### src/rtl/prog_loader_if.sv
// Boot loader bus bundle: byte stream in, instruction-memory write/read port,
// plus the start/status handshake. master = the loader, slave = its environment.
interface prog_loader_if #(
    parameter int CNT_W = 9
);
    logic             start;
    logic [CNT_W-1:0] num_words;
    logic [7:0]       in_byte;
    logic             in_valid;
    logic             in_ready;
    logic [31:0]      writeAddr;
    logic [31:0]      writeData;
    logic             wr;
    logic [31:0]      readAddr;
    logic [31:0]      readData;
    logic             busy;
    logic             done;
    logic             err;
    logic             cpu_hold;

    modport master (
        input  start, num_words, in_byte, in_valid, readData,
        output in_ready, writeAddr, writeData, wr, readAddr,
               busy, done, err, cpu_hold
    );

    modport slave (
        output start, num_words, in_byte, in_valid, readData,
        input  in_ready, writeAddr, writeData, wr, readAddr,
               busy, done, err, cpu_hold
    );
endinterface

### src/rtl/prog_loader.sv
// Boot-time program loader: packs a little-endian byte stream into 32-bit
// words, writes them to consecutive instruction-memory addresses, reads the
// image back and compares XOR checksums. The CPU stays held in reset until a
// clean, verified image is in place.
module prog_loader #(
    parameter int MAX_WORDS = 256,
    parameter int CNT_W     = 9
) (
    input  logic            clk,
    input  logic            reset_n,
    prog_loader_if.master   bus
);

    typedef enum logic [2:0] {
        ST_IDLE     = 3'd0,
        ST_ASSEMBLE = 3'd1,
        ST_WRITE    = 3'd2,
        ST_VERIFY   = 3'd3,
        ST_DONE     = 3'd4
    } state_t;

    state_t           state_r;
    logic [CNT_W-1:0] count_r;
    logic [CNT_W-1:0] idx_r;
    logic [1:0]       lane_r;
    logic [23:0]      word_r;   // first three bytes of the word in progress
    logic [31:0]      wsum_r;
    logic [31:0]      rsum_r;

    logic [CNT_W-1:0] idx_inc_s;
    logic             last_s;
    logic [31:0]      addr_s;
    logic [31:0]      addr_inc_s;
    logic [31:0]      packed_s;
    logic [31:0]      rsum_next_s;
    logic             accept_s;

    // Derived values shared by the sequencing logic.
    always_comb begin
        idx_inc_s   = idx_r + {{(CNT_W-1){1'b0}}, 1'b1};
        last_s      = (idx_inc_s == count_r);
        addr_s      = {{(32-CNT_W){1'b0}}, idx_r};
        addr_inc_s  = {{(32-CNT_W){1'b0}}, idx_inc_s};
        packed_s    = {bus.in_byte, word_r};
        rsum_next_s = rsum_r ^ bus.readData;
        accept_s    = bus.in_valid & bus.in_ready;
    end

    // Loader state machine; every output is a register updated on the
    // transition into the state that owns it.
    always_ff @(posedge clk or negedge reset_n) begin
        if (!reset_n) begin
            state_r       <= ST_IDLE;
            count_r       <= {CNT_W{1'b0}};
            idx_r         <= {CNT_W{1'b0}};
            lane_r        <= 2'd0;
            word_r        <= 24'd0;
            wsum_r        <= 32'd0;
            rsum_r        <= 32'd0;
            bus.in_ready  <= 1'b0;
            bus.wr        <= 1'b0;
            bus.writeAddr <= 32'd0;
            bus.writeData <= 32'd0;
            bus.readAddr  <= 32'd0;
            bus.busy      <= 1'b0;
            bus.done      <= 1'b0;
            bus.err       <= 1'b0;
            bus.cpu_hold  <= 1'b1;
        end else begin
            case (state_r)
                ST_IDLE, ST_DONE: begin
                    if (bus.start) begin
                        count_r <= bus.num_words;
                        idx_r   <= {CNT_W{1'b0}};
                        lane_r  <= 2'd0;
                        word_r  <= 24'd0;
                        wsum_r  <= 32'd0;
                        rsum_r  <= 32'd0;
                        if (bus.num_words == {CNT_W{1'b0}}) begin
                            // Empty image is trivially valid: release the CPU.
                            state_r      <= ST_DONE;
                            bus.done     <= 1'b1;
                            bus.err      <= 1'b0;
                            bus.cpu_hold <= 1'b0;
                        end else if (bus.num_words > CNT_W'(MAX_WORDS)) begin
                            // Image cannot fit: report error, keep CPU held.
                            state_r      <= ST_DONE;
                            bus.done     <= 1'b1;
                            bus.err      <= 1'b1;
                            bus.cpu_hold <= 1'b1;
                        end else begin
                            state_r      <= ST_ASSEMBLE;
                            bus.done     <= 1'b0;
                            bus.err      <= 1'b0;
                            bus.cpu_hold <= 1'b1;
                            bus.busy     <= 1'b1;
                            bus.in_ready <= 1'b1;
                        end
                    end
                end
                ST_ASSEMBLE: begin
                    if (accept_s) begin
                        lane_r <= lane_r + 2'd1;
                        case (lane_r)
                            2'd0: word_r[7:0]   <= bus.in_byte;
                            2'd1: word_r[15:8]  <= bus.in_byte;
                            2'd2: word_r[23:16] <= bus.in_byte;
                            2'd3: begin
                                state_r       <= ST_WRITE;
                                bus.in_ready  <= 1'b0;
                                bus.wr        <= 1'b1;
                                bus.writeAddr <= addr_s;
                                bus.writeData <= packed_s;
                            end
                            default: lane_r <= 2'd0;
                        endcase
                    end
                end
                ST_WRITE: begin
                    bus.wr <= 1'b0;
                    wsum_r <= wsum_r ^ bus.writeData;
                    if (last_s) begin
                        state_r      <= ST_VERIFY;
                        idx_r        <= {CNT_W{1'b0}};
                        bus.readAddr <= 32'd0;
                    end else begin
                        state_r      <= ST_ASSEMBLE;
                        idx_r        <= idx_inc_s;
                        bus.in_ready <= 1'b1;
                    end
                end
                ST_VERIFY: begin
                    rsum_r <= rsum_next_s;
                    if (last_s) begin
                        state_r      <= ST_DONE;
                        bus.busy     <= 1'b0;
                        bus.done     <= 1'b1;
                        bus.err      <= (rsum_next_s != wsum_r);
                        bus.cpu_hold <= (rsum_next_s != wsum_r);
                    end else begin
                        idx_r        <= idx_inc_s;
                        bus.readAddr <= addr_inc_s;
                    end
                end
                default: begin
                    state_r      <= ST_IDLE;
                    bus.in_ready <= 1'b0;
                    bus.wr       <= 1'b0;
                    bus.busy     <= 1'b0;
                end
            endcase
        end
    end

endmodule

### src/flat_wrapper.sv
// flat-port wrapper written by rule: the top's interface ports become plain ports
module prog_loader_flat 
#(
    parameter int MAX_WORDS = 256,
    parameter int CNT_W     = 9
)
  (clk, reset_n, bus_start, bus_num_words, bus_in_byte, bus_in_valid, bus_readData, bus_in_ready, bus_writeAddr, bus_writeData, bus_wr, bus_readAddr, bus_busy, bus_done, bus_err, bus_cpu_hold);
  prog_loader_if #(.CNT_W(CNT_W)) bus_i ();
  input  logic clk;
  input  logic reset_n;
  input wire logic [$bits(bus_i.start)-1:0] bus_start;
  input wire logic [$bits(bus_i.num_words)-1:0] bus_num_words;
  input wire logic [$bits(bus_i.in_byte)-1:0] bus_in_byte;
  input wire logic [$bits(bus_i.in_valid)-1:0] bus_in_valid;
  input wire logic [$bits(bus_i.readData)-1:0] bus_readData;
  output wire logic [$bits(bus_i.in_ready)-1:0] bus_in_ready;
  output wire logic [$bits(bus_i.writeAddr)-1:0] bus_writeAddr;
  output wire logic [$bits(bus_i.writeData)-1:0] bus_writeData;
  output wire logic [$bits(bus_i.wr)-1:0] bus_wr;
  output wire logic [$bits(bus_i.readAddr)-1:0] bus_readAddr;
  output wire logic [$bits(bus_i.busy)-1:0] bus_busy;
  output wire logic [$bits(bus_i.done)-1:0] bus_done;
  output wire logic [$bits(bus_i.err)-1:0] bus_err;
  output wire logic [$bits(bus_i.cpu_hold)-1:0] bus_cpu_hold;
  assign bus_i.start = bus_start;
  assign bus_i.num_words = bus_num_words;
  assign bus_i.in_byte = bus_in_byte;
  assign bus_i.in_valid = bus_in_valid;
  assign bus_i.readData = bus_readData;
  assign bus_in_ready = bus_i.in_ready;
  assign bus_writeAddr = bus_i.writeAddr;
  assign bus_writeData = bus_i.writeData;
  assign bus_wr = bus_i.wr;
  assign bus_readAddr = bus_i.readAddr;
  assign bus_busy = bus_i.busy;
  assign bus_done = bus_i.done;
  assign bus_err = bus_i.err;
  assign bus_cpu_hold = bus_i.cpu_hold;
  prog_loader #(.MAX_WORDS(MAX_WORDS), .CNT_W(CNT_W)) u_core (.clk(clk), .reset_n(reset_n), .bus(bus_i));
endmodule
### config.mk
export PLATFORM = ihp-sg13g2
export DESIGN_NAME = prog_loader_flat
export DESIGN_NICKNAME = d
export VERILOG_FILES = /design/src/rtl/prog_loader_if.sv /design/src/rtl/prog_loader.sv /design/src/flat_wrapper.sv
export SDC_FILE = /design/constraint.sdc
export NUM_CORES = 1
export LEC_CHECK = 0
export ABC_AREA = 0
export BUFFER_PORTS_ARGS = -buffer_cell sg13g2_buf_4
export CAP_MARGIN = 10
export CORE_ASPECT_RATIO = 0.9
export CORE_MARGIN = 35
export CORE_UTILIZATION = 61
export DETAILED_ROUTE_END_ITERATION = 6
export HOLD_SLACK_MARGIN = 0.05
export PLACE_DENSITY = 0.87
export SLEW_MARGIN = 20
export SYNTH_ARGS = -nofsm -noshare
export SYNTH_HDL_FRONTEND = slang
export SYNTH_SLANG_ARGS = --single-unit
### constraint.sdc
create_clock -name clk -period 2.1 [get_ports clk]
set_input_delay 0.105 -clock clk [delete_from_list [all_inputs] [get_ports clk]]
set_output_delay 0.105 -clock clk [all_outputs]
set_load 0.05 [all_outputs]
### ihp-sg13g2_excerpts/config.mk
# Excerpt of ihp-sg13g2/config.mk
# A value set with ?= is a default, which the design's own settings replace.
export DONT_USE_CELLS += \
sg13g2_lgcp_1 \
sg13g2_sighold \
sg13g2_slgcp_1 \
sg13g2_dfrbp_2
export MIN_ROUTING_LAYER    ?= Metal2
export MAX_ROUTING_LAYER    ?= Metal5
### ihp-sg13g2_excerpts/tech.lef
# Excerpt of ihp-sg13g2/lef/sg13g2_tech.lef
LAYER Metal2
  TYPE ROUTING ;
  DIRECTION VERTICAL ;
  PITCH 0.48 ;
  WIDTH 0.20 ;
END Metal2
LAYER Metal3
  TYPE ROUTING ;
  DIRECTION HORIZONTAL ;
  PITCH 0.42 ;
  WIDTH 0.20 ;
END Metal3
LAYER Metal4
  TYPE ROUTING ;
  DIRECTION VERTICAL ;
  PITCH 0.48 ;
  WIDTH 0.20 ;
END Metal4
LAYER Metal5
  TYPE ROUTING ;
  DIRECTION HORIZONTAL ;
  PITCH 0.42 ;
  WIDTH 0.20 ;
END Metal5
# Excerpt of ihp-sg13g2/lef/sg13g2_stdcell.lef
SITE CoreSite
  CLASS CORE ;
  SIZE 0.48 BY 3.78 ;
END CoreSite
### ihp-sg13g2_excerpts/setRC.tcl
# Excerpt of ihp-sg13g2/setRC.tcl
# kohm/um and pF/um, for estimates until the routed wires are extracted.
set_layer_rc -layer Metal2 -resistance 2.53519E-03 -capacitance 1.69121E-04
set_layer_rc -layer Metal3 -resistance 1.54329E-03 -capacitance 1.82832E-04
set_layer_rc -layer Metal4 -resistance 6.31424E-04 -capacitance 1.66454E-04
set_layer_rc -layer Metal5 -resistance 6.84051E-04 -capacitance 8.57431E-05
set_wire_rc -signal -resistance 2.07259E-03 -capacitance 1.73072E-04
set_wire_rc -clock -resistance 2.48603E-03 -capacitance 1.44812E-04
### ihp-sg13g2_excerpts/cells.lib
/* Excerpt of the cell library that the flow read, with its values unchanged. Cells: for some kinds
   of gate, the type with the most total area after synthesis (run 1). Some cells of the worst setup
   path after layout (run 1) are included. Delay tables are given for some arcs of that path, cut to
   the rows and columns near its slews and loads. Of an arc's conditions, only those that set its
   delay on the path are kept. Everything else is left out. */
/* ihp-sg13g2/lib/sg13g2_stdcell_typ_1p20V_25C.lib */
library (sg13g2_stdcell_typ_1p20V_25C) {
  delay_model : table_lookup;
  capacitive_load_unit (1,pf);
  leakage_power_unit : "1pW";
  time_unit : "1ns";
  voltage_unit : "1V";
  nom_temperature : 25;
  nom_voltage : 1.2;
  operating_conditions (sg13g2_stdcell_typ_1p20V_25C) {
    process : 1;
    temperature : 25;
    voltage : 1.2;
  }
  lu_table_template (TIMING_DELAY_7x7ds1) {
    variable_1 : input_net_transition;
    variable_2 : total_output_net_capacitance;
  }
  cell (sg13g2_a21o_1) {
    area : 12.7008;
    pin (X) {
      direction : "output";
      function : "((A1*A2)+B1)";
      timing () {
        related_pin : "B1";
        timing_sense : positive_unate;
        timing_type : combinational;
        when : "(A1 * !A2)";
        cell_rise (TIMING_DELAY_7x7ds1) {
          index_1 ("0.0966, 0.174");
          index_2 ("0.001, 0.0234");
          values ( \
            "0.0869486, 0.154797", \
            "0.1082, 0.178382" \
          );
        }
      }
    }
    pin (A1) {
      direction : "input";
      capacitance : 0.00271758;
      rise_capacitance : 0.00270998;
      fall_capacitance : 0.00272519;
    }
    pin (A2) {
      direction : "input";
      capacitance : 0.00280734;
      rise_capacitance : 0.00285139;
      fall_capacitance : 0.00276328;
    }
    pin (B1) {
      direction : "input";
      capacitance : 0.00263163;
      rise_capacitance : 0.00269596;
      fall_capacitance : 0.00256731;
    }
  }
  cell (sg13g2_buf_1) {
    area : 7.2576;
    pin (X) {
      direction : "output";
      function : "A";
      timing () {
        related_pin : "A";
        timing_sense : positive_unate;
        timing_type : combinational;
        cell_rise (TIMING_DELAY_7x7ds1) {
          index_1 ("0.174, 0.3294");
          index_2 ("0.001, 0.0234");
          values ( \
            "0.103788, 0.170779", \
            "0.132908, 0.202704" \
          );
        }
      }
    }
    pin (A) {
      direction : "input";
      capacitance : 0.00226339;
      rise_capacitance : 0.00229273;
      fall_capacitance : 0.00223405;
    }
  }
  cell (sg13g2_dfrbpq_1) {
    area : 48.9888;
    cell_leakage_power : 510.516;
    pin (Q) {
      direction : "output";
      function : "IQ";
      timing () {
        related_pin : "CLK";
        timing_sense : non_unate;
        timing_type : rising_edge;
        cell_rise (TIMING_DELAY_7x7ds1) {
          index_1 ("0.0186, 0.0966");
          index_2 ("0.039, 0.0648");
          values ( \
            "0.264872, 0.336742", \
            "0.303134, 0.374646" \
          );
        }
      }
    }
    pin (CLK) {
      direction : "input";
      capacitance : 0.00276968;
      rise_capacitance : 0.00296935;
      fall_capacitance : 0.00253673;
    }
    pin (D) {
      direction : "input";
      capacitance : 0.00141962;
      rise_capacitance : 0.00140953;
      fall_capacitance : 0.00142972;
    }
    pin (RESET_B) {
      direction : "input";
      capacitance : 0.00508666;
      rise_capacitance : 0.00509659;
      fall_capacitance : 0.00507838;
    }
    ff (IQ,IQN) {
      clear : "RESET_B'";
      clocked_on : "CLK";
      next_state : "D";
    }
  }
  cell (sg13g2_mux2_1) {
    area : 18.144;
    cell_leakage_power : 246.339;
    pin (X) {
      direction : "output";
      function : "(!S*A0)+(S*A1)";
    }
    pin (A0) {
      direction : "input";
      capacitance : 0.00278055;
      rise_capacitance : 0.00282301;
      fall_capacitance : 0.00273808;
    }
    pin (A1) {
      direction : "input";
      capacitance : 0.00288461;
      rise_capacitance : 0.0029269;
      fall_capacitance : 0.00284232;
    }
    pin (S) {
      direction : "input";
      capacitance : 0.00505031;
      rise_capacitance : 0.00509659;
      fall_capacitance : 0.00500403;
    }
  }
  cell (sg13g2_nand2_1) {
    area : 7.2576;
    cell_leakage_power : 81.2456;
    pin (Y) {
      direction : "output";
      function : "!(A*B)";
      timing () {
        related_pin : "A";
        timing_sense : negative_unate;
        timing_type : combinational;
        cell_fall (TIMING_DELAY_7x7ds1) {
          index_1 ("0.0186, 0.0966, 0.174");
          index_2 ("0.001, 0.0234, 0.039");
          values ( \
            "0.0301493, 0.124142, 0.187883", \
            "0.0529312, 0.165599, 0.230177", \
            "0.0657727, 0.201198, 0.27019" \
          );
        }
      }
    }
    pin (A) {
      direction : "input";
      capacitance : 0.00288593;
      rise_capacitance : 0.00292764;
      fall_capacitance : 0.00284422;
    }
    pin (B) {
      direction : "input";
      capacitance : 0.00297812;
      rise_capacitance : 0.00309603;
      fall_capacitance : 0.0028602;
    }
  }
  cell (sg13g2_nand3_1) {
    area : 9.072;
    pin (Y) {
      direction : "output";
      function : "!(A*B*C)";
      timing () {
        related_pin : "C";
        timing_sense : negative_unate;
        timing_type : combinational;
        cell_fall (TIMING_DELAY_7x7ds1) {
          index_1 ("0.0966, 0.174");
          index_2 ("0.001, 0.0234, 0.039");
          values ( \
            "0.0828929, 0.223763, 0.317191", \
            "0.099889, 0.250183, 0.344842" \
          );
        }
      }
    }
    pin (A) {
      direction : "input";
      capacitance : 0.00287977;
      rise_capacitance : 0.00291574;
      fall_capacitance : 0.0028438;
    }
    pin (B) {
      direction : "input";
      capacitance : 0.00300949;
      rise_capacitance : 0.00311491;
      fall_capacitance : 0.00290407;
    }
    pin (C) {
      direction : "input";
      capacitance : 0.00297917;
      rise_capacitance : 0.00310025;
      fall_capacitance : 0.00285809;
    }
  }
  cell (sg13g2_o21ai_1) {
    area : 9.072;
    cell_leakage_power : 126.64;
    pin (Y) {
      direction : "output";
      function : "!((A1+A2)*B1)";
    }
    pin (A1) {
      direction : "input";
      capacitance : 0.00337155;
      rise_capacitance : 0.00346418;
      fall_capacitance : 0.00327892;
    }
    pin (A2) {
      direction : "input";
      capacitance : 0.0033406;
      rise_capacitance : 0.00352754;
      fall_capacitance : 0.00315366;
    }
    pin (B1) {
      direction : "input";
      capacitance : 0.00320963;
      rise_capacitance : 0.00329962;
      fall_capacitance : 0.00311964;
    }
  }
  cell (sg13g2_xnor2_1) {
    area : 14.5152;
    cell_leakage_power : 194.767;
    pin (Y) {
      direction : "output";
      function : "!(A^B)";
      timing () {
        related_pin : "A";
        timing_sense : non_unate;
        timing_type : combinational;
        cell_rise (TIMING_DELAY_7x7ds1) {
          index_1 ("0.174, 0.3294");
          index_2 ("0.001, 0.0234, 0.039");
          values ( \
            "0.0990472, 0.246367, 0.337443", \
            "0.12188, 0.295512, 0.392438" \
          );
        }
      }
    }
    pin (A) {
      direction : "input";
      capacitance : 0.00562179;
      rise_capacitance : 0.00565498;
      fall_capacitance : 0.0055886;
    }
    pin (B) {
      direction : "input";
      capacitance : 0.00508831;
      rise_capacitance : 0.00510961;
      fall_capacitance : 0.00506701;
    }
  }
}
# --- After elaboration in Yosys (flattened, before gate mapping) ---
# Cells that the tools add are included.
totals:
  ff_bits: 190
  output_inout_bits: 102
op_classes:
  n_eq_ne: 21
  reduce_logical: 26
  bitwise_logic: 6
  n_mux: 51
  magnitude_cmp: 1
  n_addsub: 2
ops:
  columns: ["op", "n"]
  rows:
  - ["$pmux W32 S2", 3]
  - ["$mux W32", 3]
  - ["$xor A32 B32 Y32", 2]
  - ["$mux W24", 2]
  - ["$pmux W24 S2", 1]
  - ["$ne A32 B32 Y1", 1]
  - ["$mux W9", 3]
  - ["$pmux W9 S3", 1]
  - ["$mux W8", 3]
  - ["$mux W1", 18]
  - ["$mux W3", 6]
  - ["$reduce_and A3 Y1", 6]
  - ["$reduce_and A4 Y1", 4]
  - ["$ne A2 B1 Y1 const B", 7]
  - ["$pmux W3 S4", 1]
  - ["$ne A2 B2 Y1 const B", 5]
  - ["$add A9 B1 Y9 const B", 1]
  - ["$eq A9 B9 Y1", 1]
  - ["$gt A9 B9 Y1 const B", 1]
  - ["$logic_not A9 Y1", 1]
  - ["$pmux W1 S2", 4]
  - ["$reduce_bool A2 Y1", 4]
  - ["$reduce_and A7 Y1", 1]
  - ["$eq A3 B2 Y1 const B", 2]
  - ["18 further kinds", 26]

# --- Depth between registers and ports, before layout ---
# Gate-level depths: netlist (run 1).
depth:
  word_depth: 5
  ltp_mapped: 12
  ltp_nobuf: 7

# --- Worst setup path after synthesis (run 1) ---
# Ideal clock, no wire load.
synth_timing:
  path_type: "flip-flop to flip-flop"
  startpoint: "register u_core.idx_r[2]"
  endpoint: "register u_core.idx_r[7]"
  path_buffers: 5
  arrival_time_ns: 1.335
  stages_incl_launch_ff: 13
  setup_ns: 0.121
  required_time_ns: 1.979
  setup_slack_ns: 0.644
  cell_sequence: "dfrbpq_1 -> buf_16 -> and4_1 -> buf_4 -> a21o_1 -> a22oi_1 -> a221oi_1 -> buf_4 -> and2_2 -> buf_8 -> buf_16 -> nand4_1 -> nand3_1"
synth_via:
  elab_chain_len: 4
  elab_cells_between_ends: 7
  classes_between: "1 x add/sub; 2 x eq/ne; 3 x mux; 1 x reduce/logical"
synth_rtl:
  columns: ["element", "line", "text"]
  rows:
  - ["start, declared", "prog_loader.sv:24", "logic [CNT_W-1:0] idx_r;"]
  - ["start signal, assigned", "prog_loader.sv:55", "idx_r <= {CNT_W{1'b0}};"]
  - ["start signal, assigned", "prog_loader.sv:74", "idx_r <= {CNT_W{1'b0}};"]
  - ["start signal, assigned", "prog_loader.sv:124", "idx_r <= {CNT_W{1'b0}};"]
  - ["$add A9 B1 Y9 *", "prog_loader.sv:40", "idx_inc_s = idx_r + {{(CNT_W-1){1'b0}}, 1'b1};"]
  - ["$eq A9 B9 Y1", "prog_loader.sv:41", "last_s = (idx_inc_s == count_r);"]
  - ["$mux W9 or $ne A2 B2 Y1 (tied branches)", null, null]
  - ["$pmux W9 S3 or $reduce_and A3 Y1 (tied branches)", null, null]
# Every way passes the cells marked *; elsewhere a longest branch is shown, timed or not. The select of a mux whose other input is x is not followed.
# A chain may end at the register's enable or synchronous reset.

# --- Worst setup path in the final report (run 1) ---
layout_timing:
  startpoint: "register u_core.idx_r[2]"
  endpoint: "register u_core.bus.err (netlist name)"
layout_via:
  elab_chain_len: 4
layout_rtl:
  columns: ["element", "line"]
  rows:
  - ["$add A9 B1 Y9", "prog_loader.sv:40"]
  - ["$eq A9 B9 Y1", "prog_loader.sv:41"]
  - ["$ne A2 B1 Y1 (no source line)", null]
  - ["$reduce_and A3 Y1 (no source line)", null]
# Every way passes these cells.

# --- Cells and area after synthesis (run 1), for the excerpt's cell types ---
synth_cell_usage:
  columns: ["cell_type", "n", "area_um2"]
  rows:
  - ["dfrbpq_1", 167, 8181.1]
  - ["mux2_1", 77, 1397.1]
  - ["o21ai_1", 142, 1288.2]
  - ["xnor2_1", 77, 1117.7]
  - ["nand2_1", 96, 696.7]
  - ["buf_1", 73, 529.8]
  - ["nand3_1", 47, 426.4]
  - ["a21o_1", 5, 63.5]
  - ["other types (27)", 211, 2066.5]
  - ["total", 895, 15767.0]

# --- Cell delays on the worst setup path of the routed design (run 1) ---
# Loads are pin plus wire capacitance. Wire resistance can move a delay away from a plain table lookup.
layout_path_start:
  path_type: "flip-flop to flip-flop"
  launch_clk_at_ns: 0.3713
layout_path_arcs:
  columns: ["cell_type", "pins", "edges", "input_wire_delay_ns", "in_slew_ns", "fanout", "load_cap_pF", "cell_delay_ns"]
  rows:
  - ["dfrbpq_1", "CLK->Q", "rise->rise", 0.0000, 0.0293, 7, 0.0402, 0.2730]
  - ["nand3_1", "C->Y", "rise->fall", 0.0008, 0.1681, 6, 0.0348, 0.3166]
  - ["xnor2_1", "A->Y", "fall->rise", 0.0005, 0.3039, 1, 0.0073, 0.1656]
  - ["nand3_1", "C->Y", "rise->fall", 0.0001, 0.1160, 1, 0.0077, 0.1300]
  - ["a221oi_1", "B2->Y", "fall->rise", 0.0001, 0.0919, 3, 0.0187, 0.2930]
  - ["buf_1", "A->X", "rise->rise", 0.0003, 0.2893, 4, 0.0215, 0.1883]
  - ["nand2_1", "A->Y", "rise->fall", 0.0004, 0.0979, 4, 0.0199, 0.1482]
  - ["a221oi_1", "B1->Y", "fall->rise", 0.0002, 0.1337, 1, 0.0039, 0.1582]
  - ["a21o_1", "B1->X", "rise->rise", 0.0000, 0.1294, 1, 0.0026, 0.1009]
layout_path_end:
  arrival_time_ns: 2.1475
  required_time_ns: 2.3521
  setup_slack_ns: 0.2046

==> metrics.txt, run 1 <==
# TYPE chip_impl_metric gauge
chip_impl_metric{name="dpl_worst_slack",unit="ns"} 0.3363
chip_impl_metric{name="avgRoutedWirePerCell",unit="um"} 33.59
chip_impl_metric{name="drv_slew",unit=""} 0
chip_impl_metric{name="cp_max_fo",unit=""} 7
chip_impl_info{name="min-delay-path-class",value="in2async"} 1
chip_impl_metric{name="max-clock-path-buffers",unit=""} 3
chip_impl_metric{name="place_inst",unit=""} 1037
chip_impl_metric{name="flow.area_growth_from_synthesis",unit="%"} 24.94
chip_impl_metric{name="floorplan.die.width",unit="um"} 239.5
chip_impl_metric{name="core_area",unit="mm^2"} 0.02491
chip_impl_metric{name="critical_path_depth",unit=""} 8
chip_impl_metric{name="layout.area.seq",unit="mm^2"} 0.008181
chip_impl_metric{name="drv_fanout",unit=""} 1
chip_impl_metric{name="floorplan.die_area",unit="mm^2"} 0.05329
chip_impl_metric{name="postSynthAreaPerCell",unit="um^2"} 17.62
chip_impl_metric{name="wire_length_of_the_first_global_routing_pass",unit="mm"} 56.25
chip_impl_metric{name="seq_area_frac_synth",unit="%"} 51.89
chip_impl_metric{name="maximum_level_of_the_cts_h_tree",unit=""} 5
chip_impl_metric{name="layout_worst_path_cycle_share",unit="%"} 90.26
chip_impl_metric{name="reg2regPathDepth",unit=""} 8
chip_impl_info{name="critical_path.slowest_cell",value="nand3_1"} 1
chip_impl_info{name="crit_family",value="simple AND/OR/NAND/NOR gates"} 1
chip_impl_metric{name="power-per-cell-area",unit="mW/mm^2"} 499.5
chip_impl_info{name="ordered_list_of_cells_on_the_worst_path",value="nand3_1 -> xnor2_1 -> nand3_1 -> a221oi_1 -> buf_1 -> nand2_1 -> a221oi_1 -> a21o_1"} 1
chip_impl_metric{name="synth-seq-cells",unit=""} 167
chip_impl_metric{name="start_util",unit="%"} 63.30
chip_impl_metric{name="synth_largest_type_area_fraction",unit="%"} 51.89
chip_impl_metric{name="grt_antenna_before_repair",unit=""} 0
chip_impl_metric{name="finish.cell_count_without_fillers",unit=""} 1143
chip_impl_info{name="timing.rr.end",value="u_core.bus.err$_DFFE_PN0P_"} 1
chip_impl_metric{name="grt_pass1_vias",unit=""} 7386
chip_impl_metric{name="drtAntennaViolNets",unit=""} 0
chip_impl_metric{name="taps",unit=""} 0
chip_impl_info{name="startpoint",value="u_core.idx_r[2]$_DFFE_PN0P_"} 1
chip_impl_metric{name="fmax",unit="GHz"} 0.5276
chip_impl_metric{name="totalNegativeSetupSlack",unit="ns"} 0
chip_impl_metric{name="critical_path_buf_inv_count",unit=""} 1
chip_impl_metric{name="clk_latency",unit="ns"} 0.37
chip_impl_metric{name="finalSetupViolCount",unit=""} 0
chip_impl_metric{name="gp_routability_congestion",unit=""} 0.5436
chip_impl_metric{name="ir_drop",unit="V"} 0.01627
chip_impl_info{name="clockRootBuffer",value="buf_8"} 1
chip_impl_metric{name="post_route_cells_drive_above_1_share",unit="%"} 14.87
chip_impl_metric{name="place.port_buffers",unit=""} 108
chip_impl_metric{name="timing.clock.skew",unit="ns"} 0.006906
chip_impl_metric{name="critPathArrivalTime",unit="ns"} 2.15
chip_impl_info{name="most-common-layout-cells",value="dfrbpq_1 (167), o21ai_1 (142), buf_4 (108)"} 1
chip_impl_metric{name="drt-vias-per-instance",unit=""} 6.454
chip_impl_metric{name="required",unit="ns"} 2.35
chip_impl_metric{name="route.layer.metal2.wl",unit="mm"} 18.90
chip_impl_metric{name="rows",unit=""} 39
chip_impl_metric{name="dpl.hpwl",unit="mm"} 27.81
chip_impl_metric{name="global_route.overflow_total",unit=""} 0
chip_impl_metric{name="firstDrtPassIters",unit=""} 4
chip_impl_metric{name="design.final.nets",unit=""} 1191
chip_impl_metric{name="totalPowerFinal",unit="mW"} 9.839
chip_impl_metric{name="fillerInstances",unit=""} 901
chip_impl_metric{name="cts-buffers-inserted",unit=""} 49
chip_impl_metric{name="multi_input_comb_area",unit="mm^2"} 0.006494
chip_impl_info{name="dominantRegCellSynth",value="dfrbpq_1"} 1
chip_impl_metric{name="clk_pin_slew",unit="ns"} 0.03
chip_impl_metric{name="power.leakage",unit="nW"} 505.3
chip_impl_metric{name="grt_max_degree",unit=""} 17
chip_impl_metric{name="metal4WireLength",unit="mm"} 2.272
chip_impl_metric{name="finalWirelength",unit="mm"} 38.39
chip_impl_metric{name="timing.final.ws_setup",unit="ns"} 0.2046
chip_impl_metric{name="fp.dieH",unit="um"} 222.5
chip_impl_metric{name="route.vias.total",unit=""} 7377
chip_impl_info{name="violated_checks",value="max-fanout violations"} 1
chip_impl_metric{name="grt_util_all_layers",unit="%"} 9.377
chip_impl_info{name="worst_setup_path_end_kind",value="flop"} 1
chip_impl_metric{name="post-route-drc-count",unit=""} 0
chip_impl_info{name="synth_area_leaders",value="dfrbpq_1 (52%), mux2_1 (8.9%), o21ai_1 (8.2%), xnor2_1 (7.1%), nand2_1 (4.4%)"} 1
chip_impl_info{name="synth_largest_area_cell",value="dfrbpq_1"} 1
chip_impl_metric{name="tritoncts_num_sinks",unit=""} 167
chip_impl_metric{name="max-cap-violations",unit=""} 0
chip_impl_metric{name="n_antenna_cell",unit=""} 0
chip_impl_info{name="regToRegStartpoint",value="u_core.idx_r[2]$_DFFE_PN0P_"} 1
chip_impl_metric{name="boundaryPins",unit=""} 155
chip_impl_metric{name="metal3_length",unit="mm"} 17.15
chip_impl_metric{name="worstMarginPinSlew",unit="ns"} 0.3909
chip_impl_metric{name="finalHoldViolCount",unit=""} 0
chip_impl_metric{name="ff2ff_setup_slack",unit="ns"} 0.20
chip_impl_info{name="cts_tree",value="built"} 1
chip_impl_metric{name="ys_types",unit=""} 35
chip_impl_info{name="layout.cells.most_common",value="dfrbpq_1"} 1
chip_impl_metric{name="synth-warning-count",unit=""} 1
chip_impl_metric{name="drt_first_iter_violations",unit=""} 570
chip_impl_info{name="run_status",value="finished, violations left"} 1
chip_impl_info{name="crit_type",value="reg2reg"} 1
chip_impl_metric{name="synth_cells",unit=""} 895
chip_impl_info{name="endpoint",value="u_core.bus.err$_DFFE_PN0P_"} 1
chip_impl_metric{name="synth.cell_area",unit="mm^2"} 0.01577
chip_impl_info{name="critPathLaunchType",value="flop"} 1
chip_impl_metric{name="period_needed",unit="ns"} 1.895
chip_impl_metric{name="slew-limit-headroom",unit="%"} 84.41
chip_impl_info{name="rsz_0062_raised_after_global_routing",value="no"} 1
chip_impl_metric{name="timing.critical_path.slowest_cell_delay",unit="ns"} 0.32
## cell usage after synthesis (all sizes together) (2+ instances only)
master  count
nand3      47
nor2b      10
nor3        8
a22oi       4
inv        11
buf       106
nor2       80
dfrbpq    167
a221oi      4
xor2        6
nand4      12
nand2      97
or2         3
xnor2      77
a21o        5
and2       15
nand2b      2
mux2       77
a21oi       7
o21ai     142
nor4       10
## power by group
part / switching, mW / internal [mW]
Clock: 1.05 / 2.27
Sequential: 0.240 / 4.85
Combinational: 0.821 / 0.615
Total: 2.11 / 7.73
## layer usage
layer,track usage [%],share of wire [%],vias to the layer above
Metal1,-,-,3578
Metal5,0,0.17,-
Metal2,22.82,49,3467
Metal4,0.6391,5.9,5
Metal3,14.96,45,327
## worst register-to-register path, delay by kind of cell, from the launching register on
| kind | cells | stage delay, ns |
|---|---|---|
| xor gates and xnor gates | 1 | 0.17 |
| and+or+nand+nor | 3 | 0.60 |
| AOI/OAI and AO/OA | 3 | 0.55 |
| buffers and inverters | 1 | 0.19 |
| DFF | 1 | 0.27 |
## cell families after synthesis
group / count (synthesis) / share of synthesized area, %
other: 1 / 0.04603
AND/OR/NAND/NOR: 288 / 15.03
buffers and inverters: 117 / 6.882
XOR/XNOR: 83 / 7.641
multiplexers: 77 / 8.861
flip-flops: 167 / 51.89
AO/OA/AOI/OAI: 162 / 9.654
## cell type report
type	instances	area share [%]
timing repair buffer	253	15.68
clock buffer	49	7.636
inverter	11	0.3040
multi-input combinational	610	32.96
clock inverter	7	0.1934
tie	46	1.695
sequential	167	41.53
## worst min path at each step
| stage | from | endpoint | slack [ns] | depth (start not counted) |
|---|---|---|---|---|
| finish | reset_n | u_core.rsum_r[11]$_DFFE_PN0P_ | 0.09 | 2 |
| global route | reset_n | u_core.rsum_r[11]$_DFFE_PN0P_ | 0.07 | 2 |
| CTS | reset_n | u_core.rsum_r[11]$_DFFE_PN0P_ | 0.09 | 2 |
| detailed placement | bus_readData[29] | u_core.rsum_r[29]$_DFFE_PN0P_ | 0.29 | 3 |
| global placement | bus_num_words[4] | u_core.count_r[4]$_DFFE_PN0P_ | 0.27 | 3 |
| floorplan | reset_n | u_core.bus.busy$_DFFE_PN0P_ | 0.20 | 0 |
## sequential cells by signal, indices dropped and copies added, names as in the netlist, 2 cells and up
signal,flops
u_core.bus.writeAddr,9
u_core.rsum_r,32
u_core.bus.readAddr,9
u_core.state_r,3
u_core.count_r,9
u_core.lane_r,2
u_core.wsum_r,32
u_core.idx_r,9
u_core.bus.writeData,32
u_core.word_r,24
## per-stage QoR
step	utilization (%)	hold slack (ns)	cell area, um^2
after global placement	69.62	0.2728	17340
final	79.09	0.08603	19700
after global routing	79.09	0.07444	19700
after detailed placement	69.62	0.2877	17340
after floorplan	-	0.2006	16090
after CTS	79.09	0.08550	19700
## timing repair
item,4_1_cts,5_1_grt
setup buffers,0,0
hold buffers,50,0
endpoints found under the hold margin,67,0
resized for setup,0,0
Power figures use the tool's default switching activity.
==> run 2: changes to the inputs <==
--- a/config.mk
+++ b/config.mk
@@ -9,10 +9,9 @@
 export BUFFER_PORTS_ARGS = -buffer_cell sg13g2_buf_4
 export CAP_MARGIN = 10
-export CORE_ASPECT_RATIO = 0.9
 export CORE_MARGIN = 35
-export CORE_UTILIZATION = 61
+export CORE_UTILIZATION = 50
 export DETAILED_ROUTE_END_ITERATION = 6
 export HOLD_SLACK_MARGIN = 0.05
-export PLACE_DENSITY = 0.87
+export PLACE_DENSITY = 0.73
 export SLEW_MARGIN = 20
 export SYNTH_ARGS = -nofsm -noshare
==> constraint.sdc (replaced) <==
create_clock -name clk -period 2.1 [get_ports clk]
set_input_delay 0.315 -clock clk [delete_from_list [all_inputs] [get_ports clk]]
set_output_delay 0.315 -clock clk [all_outputs]
set_load 0.05 [all_outputs]
==> metrics.txt, run 2 (synthesis results as in run 1) <==
# TYPE chip_impl_metric gauge
chip_impl_info{name="run_status",value="finished, violations left"} 1
chip_impl_info{name="violated_checks",value="max-fanout violations"} 1
chip_impl_metric{name="ir_drop",unit="V"} 0.005715
chip_impl_metric{name="route.layer.metal2.wl",unit="mm"} 17.19
chip_impl_info{name="cts_tree",value="built"} 1
chip_impl_metric{name="metal3_length",unit="mm"} 15.95
chip_impl_metric{name="maximum_level_of_the_cts_h_tree",unit=""} 5
chip_impl_metric{name="place.port_buffers",unit=""} 108
chip_impl_metric{name="max-clock-path-buffers",unit=""} 3
chip_impl_info{name="biggestRegsByFlops",value="u_core.bus.writeData x32, u_core.rsum_r x32, u_core.wsum_r x32"} 1
chip_impl_metric{name="floorplan.die_area",unit="mm^2"} 0.06130
chip_impl_metric{name="drv_slew",unit=""} 0
chip_impl_metric{name="slew-limit-headroom",unit="%"} 84.81
chip_impl_metric{name="power-per-cell-area",unit="mW/mm^2"} 515.1
chip_impl_info{name="ordered_list_of_cells_on_the_worst_path",value="nand3_1 -> nor4_2 -> o21ai_1 -> a221oi_1 -> and2_2 -> buf_1 -> nand4_1 -> nand3_1"} 1
chip_impl_info{name="layout.cells.most_common",value="dfrbpq_1"} 1
chip_impl_metric{name="drt_first_iter_violations",unit=""} 337
chip_impl_metric{name="required",unit="ns"} 2.35
chip_impl_metric{name="place_inst",unit=""} 1030
chip_impl_info{name="most-common-layout-cells",value="dfrbpq_1 (167), o21ai_1 (142), buf_4 (109)"} 1
chip_impl_info{name="crit_family",value="simple AND/OR/NAND/NOR gates"} 1
chip_impl_info{name="min_from",value="bus_readData[6]"} 1
chip_impl_metric{name="totalPowerFinal",unit="mW"} 9.700
chip_impl_metric{name="wire_length_of_the_first_global_routing_pass",unit="mm"} 50.36
chip_impl_metric{name="non_filler_cell_area_final",unit="mm^2"} 0.01883
chip_impl_metric{name="layout_worst_path_cycle_share",unit="%"} 85.06
chip_impl_metric{name="clk_latency",unit="ns"} 0.37
chip_impl_metric{name="avgRoutedWirePerCell",unit="um"} 31.13
chip_impl_metric{name="metal4WireLength",unit="um"} 665
chip_impl_metric{name="grt_util_all_layers",unit="%"} 7.220
chip_impl_metric{name="grt_pass1_vias",unit=""} 6932
chip_impl_metric{name="clk_pin_slew",unit="ns"} 0.03
chip_impl_metric{name="tritoncts_num_sinks",unit=""} 167
chip_impl_metric{name="floorplan.die.width",unit="um"} 247.6
chip_impl_metric{name="holdBufCountCts",unit=""} 0
chip_impl_metric{name="finish.cell_count_without_fillers",unit=""} 1086
chip_impl_metric{name="start_util",unit="%"} 51.20
chip_impl_info{name="whs_endpoint",value="u_core.rsum_r[6]$_DFFE_PN0P_"} 1
chip_impl_metric{name="power.leakage",unit="nW"} 878.0
chip_impl_info{name="crit_type",value="reg2reg"} 1
chip_impl_metric{name="drtAntennaViolNets",unit=""} 0
chip_impl_metric{name="timing.clock.skew",unit="ns"} 0.008381
chip_impl_info{name="clockRootBuffer",value="buf_8"} 1
chip_impl_metric{name="global_route.overflow_total",unit=""} 0
chip_impl_metric{name="design.final.nets",unit=""} 1134
chip_impl_metric{name="placed_area",unit="mm^2"} 0.01729
chip_impl_metric{name="cts_resized",unit=""} 0
chip_impl_info{name="timing.rr.end",value="u_core.idx_r[1]$_DFFE_PN0P_"} 1
chip_impl_metric{name="finalWirelength",unit="mm"} 33.81
chip_impl_metric{name="period_needed",unit="ns"} 1.786
chip_impl_metric{name="firstDrtPassIters",unit=""} 5
chip_impl_metric{name="max-cap-violations",unit=""} 0
chip_impl_metric{name="gp_routability_congestion",unit=""} 0.5235
chip_impl_metric{name="route.vias.total",unit=""} 6575
chip_impl_metric{name="flow.area_growth_from_synthesis",unit="%"} 19.45
chip_impl_metric{name="grt_antenna_before_repair",unit=""} 0
chip_impl_metric{name="worstMarginPinSlew",unit="ns"} 0.3808
chip_impl_metric{name="rows",unit=""} 46
chip_impl_metric{name="fin_hold_ws",unit="ns"} 0.1237
chip_impl_metric{name="grt_max_degree",unit=""} 17
chip_impl_metric{name="dpl.hpwl",unit="mm"} 27.38
chip_impl_info{name="worst_setup_path_end_kind",value="flop"} 1
chip_impl_metric{name="fp.dieH",unit="um"} 247.6
chip_impl_info{name="critPathLaunchType",value="flop"} 1
chip_impl_metric{name="n_antenna_cell",unit=""} 0
chip_impl_metric{name="post-route-drc-count",unit=""} 0
chip_impl_metric{name="finalSetupViolCount",unit=""} 0
chip_impl_metric{name="boundaryPins",unit=""} 155
chip_impl_info{name="timing.critical_path.mode_cell",value="nand3_1"} 1
chip_impl_info{name="rsz_0062_raised_after_global_routing",value="no"} 1
chip_impl_metric{name="critical_path_buf_inv_count",unit=""} 1
chip_impl_metric{name="setup_buffers_after_cts",unit=""} 0
chip_impl_metric{name="totalNegativeSetupSlack",unit="ns"} 0
chip_impl_metric{name="fmax",unit="GHz"} 0.5598
chip_impl_metric{name="min_delay_path_depth",unit=""} 3
chip_impl_metric{name="ff2ff_setup_slack",unit="ns"} 0.31
chip_impl_metric{name="drv_fanout",unit=""} 1
chip_impl_metric{name="reg2regPathDepth",unit=""} 8
chip_impl_info{name="min-delay-path-class",value="in2reg"} 1
chip_impl_metric{name="timing.critical_path.slowest_cell_delay",unit="ns"} 0.29
chip_impl_metric{name="taps",unit=""} 0
chip_impl_metric{name="finalHoldViolCount",unit=""} 0
chip_impl_metric{name="cts-buffers-inserted",unit=""} 49
chip_impl_info{name="critical_path.slowest_cell",value="nand3_1"} 1
chip_impl_metric{name="critPathArrivalTime",unit="ns"} 2.04
chip_impl_metric{name="core_area",unit="mm^2"} 0.03080
chip_impl_metric{name="post_route_cells_drive_above_1_share",unit="%"} 15.47
chip_impl_metric{name="drt-vias-per-instance",unit=""} 6.054
chip_impl_metric{name="cp_max_fo",unit=""} 8
chip_impl_info{name="regToRegStartpoint",value="u_core.idx_r[2]$_DFFE_PN0P_"} 1
-- run 2: cell count changes in the layout (fill, tap and decap cells not counted) --
cell,delta
dlygate4sd3_1,-50
buf_1,-5
buf_2,-3
buf_4,+1
-- run 2: final cells by class --
cell class | count | area (um^2)
clock buffers | 49 | 1504
clock inverters | 7 | 38.10
fillers | 1570 | 11960
inverters | 11 | 59.88
multi-input cells | 610 | 6494
flip-flops and latches | 167 | 8181
tie cells | 46 | 333.8
repair buffers | 196 | 2223
-- run 2: worst min-delay path, delay by kind of cell --
| kind | cells | cell delay (ns) |
|---|---|---|
| buf+inv | 1 | 0.06 |
| compound gates | 1 | 0.05 |
| simple gates | 1 | 0.03 |
-- run 2: report_power, final --
group,internal (mW),switching [mW]
Combinational,0.566,0.766
Clock,2.27,1.04
Sequential,4.85,0.215
Total,7.68,2.02
-- run 2: worst max path at each step --
stage               cells after the start                           to                        start  slack, ns
floorplan                              12  u_core.idx_r[7]$_DFFE_PN0P_  u_core.idx_r[2]$_DFFE_PN0P_       0.64
global placement                        8  u_core.idx_r[2]$_DFFE_PN0P_  u_core.idx_r[2]$_DFFE_PN0P_       0.45
detailed placement                      8  u_core.idx_r[7]$_DFFE_PN0P_  u_core.idx_r[2]$_DFFE_PN0P_       0.33
CTS                                     8  u_core.idx_r[1]$_DFFE_PN0P_  u_core.idx_r[2]$_DFFE_PN0P_       0.32
global route                            8   u_core.bus.err$_DFFE_PN0P_  u_core.idx_r[2]$_DFFE_PN0P_       0.12
finish                                  8  u_core.idx_r[1]$_DFFE_PN0P_  u_core.idx_r[2]$_DFFE_PN0P_       0.31
-- run 2: metrics by stage --
stage | setup slack [ns] | util [%]
3_5_place_dp | 0.3298 | 56.14
2_1_floorplan | 0.6436 | -
4_1_cts | 0.3199 | 61.15
6_report | 0.3138 | 61.15
5_1_grt | 0.1188 | 61.15
3_3_place_gp | 0.4500 | 56.14
-- run 2: metal layers --
metal	track usage [%]	share of wire [%]
Metal2	16.88	51
Metal3	12.34	47
Metal4	0.08344	2.0
Metal5	0	0
==> run 3: changes to the inputs <==
CORE_ASPECT_RATIO = 1.25   (was not set)
==> metrics.txt, run 3 (synthesis results as in run 1) <==
# TYPE chip_impl_metric gauge
chip_impl_info{name="layout.cells.most_common",value="dfrbpq_1"} 1
chip_impl_metric{name="finalHoldViolCount",unit=""} 0
chip_impl_metric{name="finish.cell_count_without_fillers",unit=""} 1092
chip_impl_metric{name="floorplan.die_area",unit="mm^2"} 0.06145
chip_impl_metric{name="ir_drop",unit="V"} 0.007110
chip_impl_metric{name="boundaryPins",unit=""} 155
chip_impl_info{name="ordered_list_of_cells_on_the_worst_path",value="nand3_1 -> xnor2_1 -> nand3_1 -> a221oi_1 -> and2_2 -> buf_1 -> nand4_1 -> nand3_1"} 1
chip_impl_metric{name="drv_fanout",unit=""} 1
chip_impl_metric{name="fp.dieH",unit="um"} 268.5
chip_impl_metric{name="fmax",unit="GHz"} 0.5800
chip_impl_metric{name="floorplan.die.width",unit="um"} 228.8
chip_impl_metric{name="required",unit="ns"} 2.35
chip_impl_info{name="timing.critical_path.mode_cell",value="nand3_1"} 1
chip_impl_info{name="cts_tree",value="built"} 1
chip_impl_metric{name="dpl_worst_slack",unit="ns"} 0.3009
chip_impl_metric{name="timing.critical_path.slowest_cell_delay",unit="ns"} 0.27
chip_impl_metric{name="cell_internal_pwr",unit="mW"} 7.680
chip_impl_metric{name="grt_pass1_vias",unit=""} 6693
chip_impl_metric{name="slew-limit-headroom",unit="%"} 78.54
chip_impl_metric{name="setup_buffers_after_cts",unit=""} 0
chip_impl_metric{name="critPathArrivalTime",unit="ns"} 1.97
chip_impl_metric{name="layout_worst_path_cycle_share",unit="%"} 82.10
chip_impl_metric{name="dpl.hpwl",unit="mm"} 27.11
chip_impl_metric{name="grt_max_degree",unit=""} 17
chip_impl_metric{name="totalNegativeSetupSlack",unit="ns"} 0
chip_impl_metric{name="tritoncts_num_sinks",unit=""} 167
chip_impl_metric{name="firstDrtPassIters",unit=""} 4
chip_impl_metric{name="design.final.nets",unit=""} 1140
chip_impl_metric{name="holdBufCountCts",unit=""} 0
chip_impl_metric{name="post_route_cells_drive_above_1_share",unit="%"} 15.38
chip_impl_metric{name="cts-buffers-inserted",unit=""} 49
chip_impl_info{name="regToRegStartpoint",value="u_core.idx_r[2]$_DFFE_PN0P_"} 1
chip_impl_metric{name="flow.area_growth_from_synthesis",unit="%"} 19.88
chip_impl_metric{name="drtAntennaViolNets",unit=""} 0
chip_impl_metric{name="start_util",unit="%"} 51.63
chip_impl_metric{name="power-per-cell-area",unit="mW/mm^2"} 512.9
chip_impl_metric{name="place_inst",unit=""} 1036
chip_impl_info{name="startpoint",value="u_core.idx_r[2]$_DFFE_PN0P_"} 1
chip_impl_metric{name="timing.final.ws_setup",unit="ns"} 0.3758
chip_impl_metric{name="period_needed",unit="ns"} 1.724
chip_impl_metric{name="clk_latency",unit="ns"} 0.37
chip_impl_info{name="crit_family",value="simple AND/OR/NAND/NOR gates"} 1
chip_impl_metric{name="max-clock-path-buffers",unit=""} 3
chip_impl_metric{name="clk_pin_slew",unit="ns"} 0.03
chip_impl_metric{name="drv_slew",unit=""} 0
chip_impl_info{name="clockRootBuffer",value="buf_8"} 1
chip_impl_metric{name="cp_max_fo",unit=""} 8
chip_impl_info{name="critical_path.slowest_cell",value="nand3_1"} 1
chip_impl_info{name="crit_type",value="reg2reg"} 1
chip_impl_metric{name="totalPowerFinal",unit="mW"} 9.695
chip_impl_metric{name="global_route.overflow_total",unit=""} 0
chip_impl_metric{name="cts_resized",unit=""} 0
chip_impl_metric{name="maximum_level_of_the_cts_h_tree",unit=""} 5
chip_impl_info{name="rsz_0062_raised_after_global_routing",value="no"} 1
chip_impl_metric{name="finalSetupViolCount",unit=""} 0
chip_impl_metric{name="power.combinational.fraction",unit="%"} 13.7
chip_impl_metric{name="sw_frac_of_total",unit="%"} 20.77
chip_impl_metric{name="sequentialPowerShare",unit="%"} 52.2
chip_impl_metric{name="power_switching",unit="mW"} 2.014
chip_impl_metric{name="place.port_buffers",unit=""} 108
chip_impl_metric{name="drt-vias-per-instance",unit=""} 6.075
chip_impl_metric{name="gp_routability_congestion",unit=""} 0.5580
chip_impl_metric{name="power.leakage",unit="nW"} 861.1
chip_impl_metric{name="layout.area.seq",unit="mm^2"} 0.008181
chip_impl_metric{name="n_antenna_cell",unit=""} 0
chip_impl_metric{name="route.vias.total",unit=""} 6634
chip_impl_info{name="worst_setup_path_end_kind",value="flop"} 1
chip_impl_metric{name="core_area",unit="mm^2"} 0.03054
chip_impl_info{name="violated_checks",value="max-fanout violations"} 1
chip_impl_metric{name="drt_first_iter_violations",unit=""} 382
chip_impl_metric{name="wire_length_of_the_first_global_routing_pass",unit="mm"} 49.42
chip_impl_metric{name="grt_antenna_before_repair",unit=""} 0
chip_impl_metric{name="rows",unit=""} 51
chip_impl_metric{name="finalWirelength",unit="mm"} 33.58
chip_impl_metric{name="worstMarginPinSlew",unit="ns"} 0.5381
chip_impl_metric{name="critical_path_buf_inv_count",unit=""} 1
chip_impl_info{name="most-common-layout-cells",value="dfrbpq_1 (167), o21ai_1 (142), buf_4 (111)"} 1
chip_impl_metric{name="timing.clock.skew",unit="ns"} 0.008704
chip_impl_info{name="biggestRegsByFlops",value="u_core.bus.writeData x32, u_core.rsum_r x32, u_core.wsum_r x32"} 1
chip_impl_metric{name="multi_input_comb_area",unit="mm^2"} 0.006494
chip_impl_metric{name="post-route-drc-count",unit=""} 0
chip_impl_metric{name="utilization_after_layout",unit="%"} 61.90
chip_impl_metric{name="fillerInstances",unit=""} 1528
chip_impl_metric{name="max-cap-violations",unit=""} 0
chip_impl_info{name="run_status",value="finished, violations left"} 1
chip_impl_metric{name="avgRoutedWirePerCell",unit="um"} 30.75
chip_impl_info{name="critPathLaunchType",value="flop"} 1
chip_impl_info{name="min-delay-path-class",value="in2reg"} 1
chip_impl_metric{name="taps",unit=""} 0
chip_impl_info{name="min_from",value="bus_readData[25]"} 1
chip_impl_metric{name="p_clk_share",unit="%"} 34.1
chip_impl_metric{name="grt_util_all_layers",unit="%"} 7.184
-- run 3: cell count changes in the layout (fill, tap and decap cells not counted) --
cell	change
buf_8	+1
buf_1	+6
buf_4	+2
buf_2	-3
-- run 3: power groups by stage --
stage	sequential, mW	clock, mW	combinational (mW)
6_report	5.06	3.30	1.33
5_1_grt	5.10	3.49	1.43
4_1_cts	5.07	3.33	1.33
3_5_place_dp	5.10	0	1.32
3_3_place_gp	5.09	0	1.31
2_1_floorplan	5.16	0	0.818
-- run 3: worst paths after layout --
| path | to | slack, ns | cells after the start |
|---|---|---|---|
| setup / recovery | u_core.idx_r[2]$_DFFE_PN0P_ | 0.38 | 8 |
| min in group asynchronous | u_core.bus.writeAddr[0]$_DFFE_PN0P_ | 0.33 | 2 |
| hold reg to reg | u_core.wsum_r[9]$_DFFE_PN0P_ | 0.30 | 1 |
| max in group asynchronous | u_core.rsum_r[26]$_DFFE_PN0P_ | 1.31 | 4 |
| hold / removal | u_core.rsum_r[25]$_DFFE_PN0P_ | 0.12 | 3 |
| setup reg to reg | u_core.idx_r[2]$_DFFE_PN0P_ | 0.38 | 8 |
-- run 3: layout make-up --
cell class / count / area share (%)
Clock inverter: 7 / 0.2016
Timing Repair Buffer: 202 / 12.12
Inverter: 11 / 0.3168
Tie cell: 46 / 1.766
Clock buffer: 49 / 7.957
Multi-Input combinational cell: 610 / 34.35
Sequential cell: 167 / 43.28
-- run 3: metal layers --
metal | global-route usage [%] | wire length [um] | vias to the layer above
Metal2 | 18.11 | 18020 | 3021
Metal1 | - | - | 3475
Metal3 | 11.14 | 14610 | 138
Metal5 | 0 | 0 | -
Metal4 | 0.1387 | 954 | 0
-- run 3: per-stage QoR --
| stage | hold slack, ns | instance area [um^2] |
|---|---|---|
| after floorplan | 0.2806 | 16090 |
| after global placement | 0.2930 | 17360 |
| after detailed placement | 0.2955 | 17360 |
| after CTS | 0.09428 | 18900 |
| after global routing | 0.08936 | 18900 |
| final | 0.1230 | 18900 |
-- run 3: worst register-to-register path: cells and delay by family, from the launching register on --
family | cells | stage delay [ns]
xor gates and xnor gates | 1 | 0.13
and+or+nand+nor | 5 | 0.80
DFF | 1 | 0.22
AOI/OAI and AO/OA | 1 | 0.27
buffers and inverters | 1 | 0.18
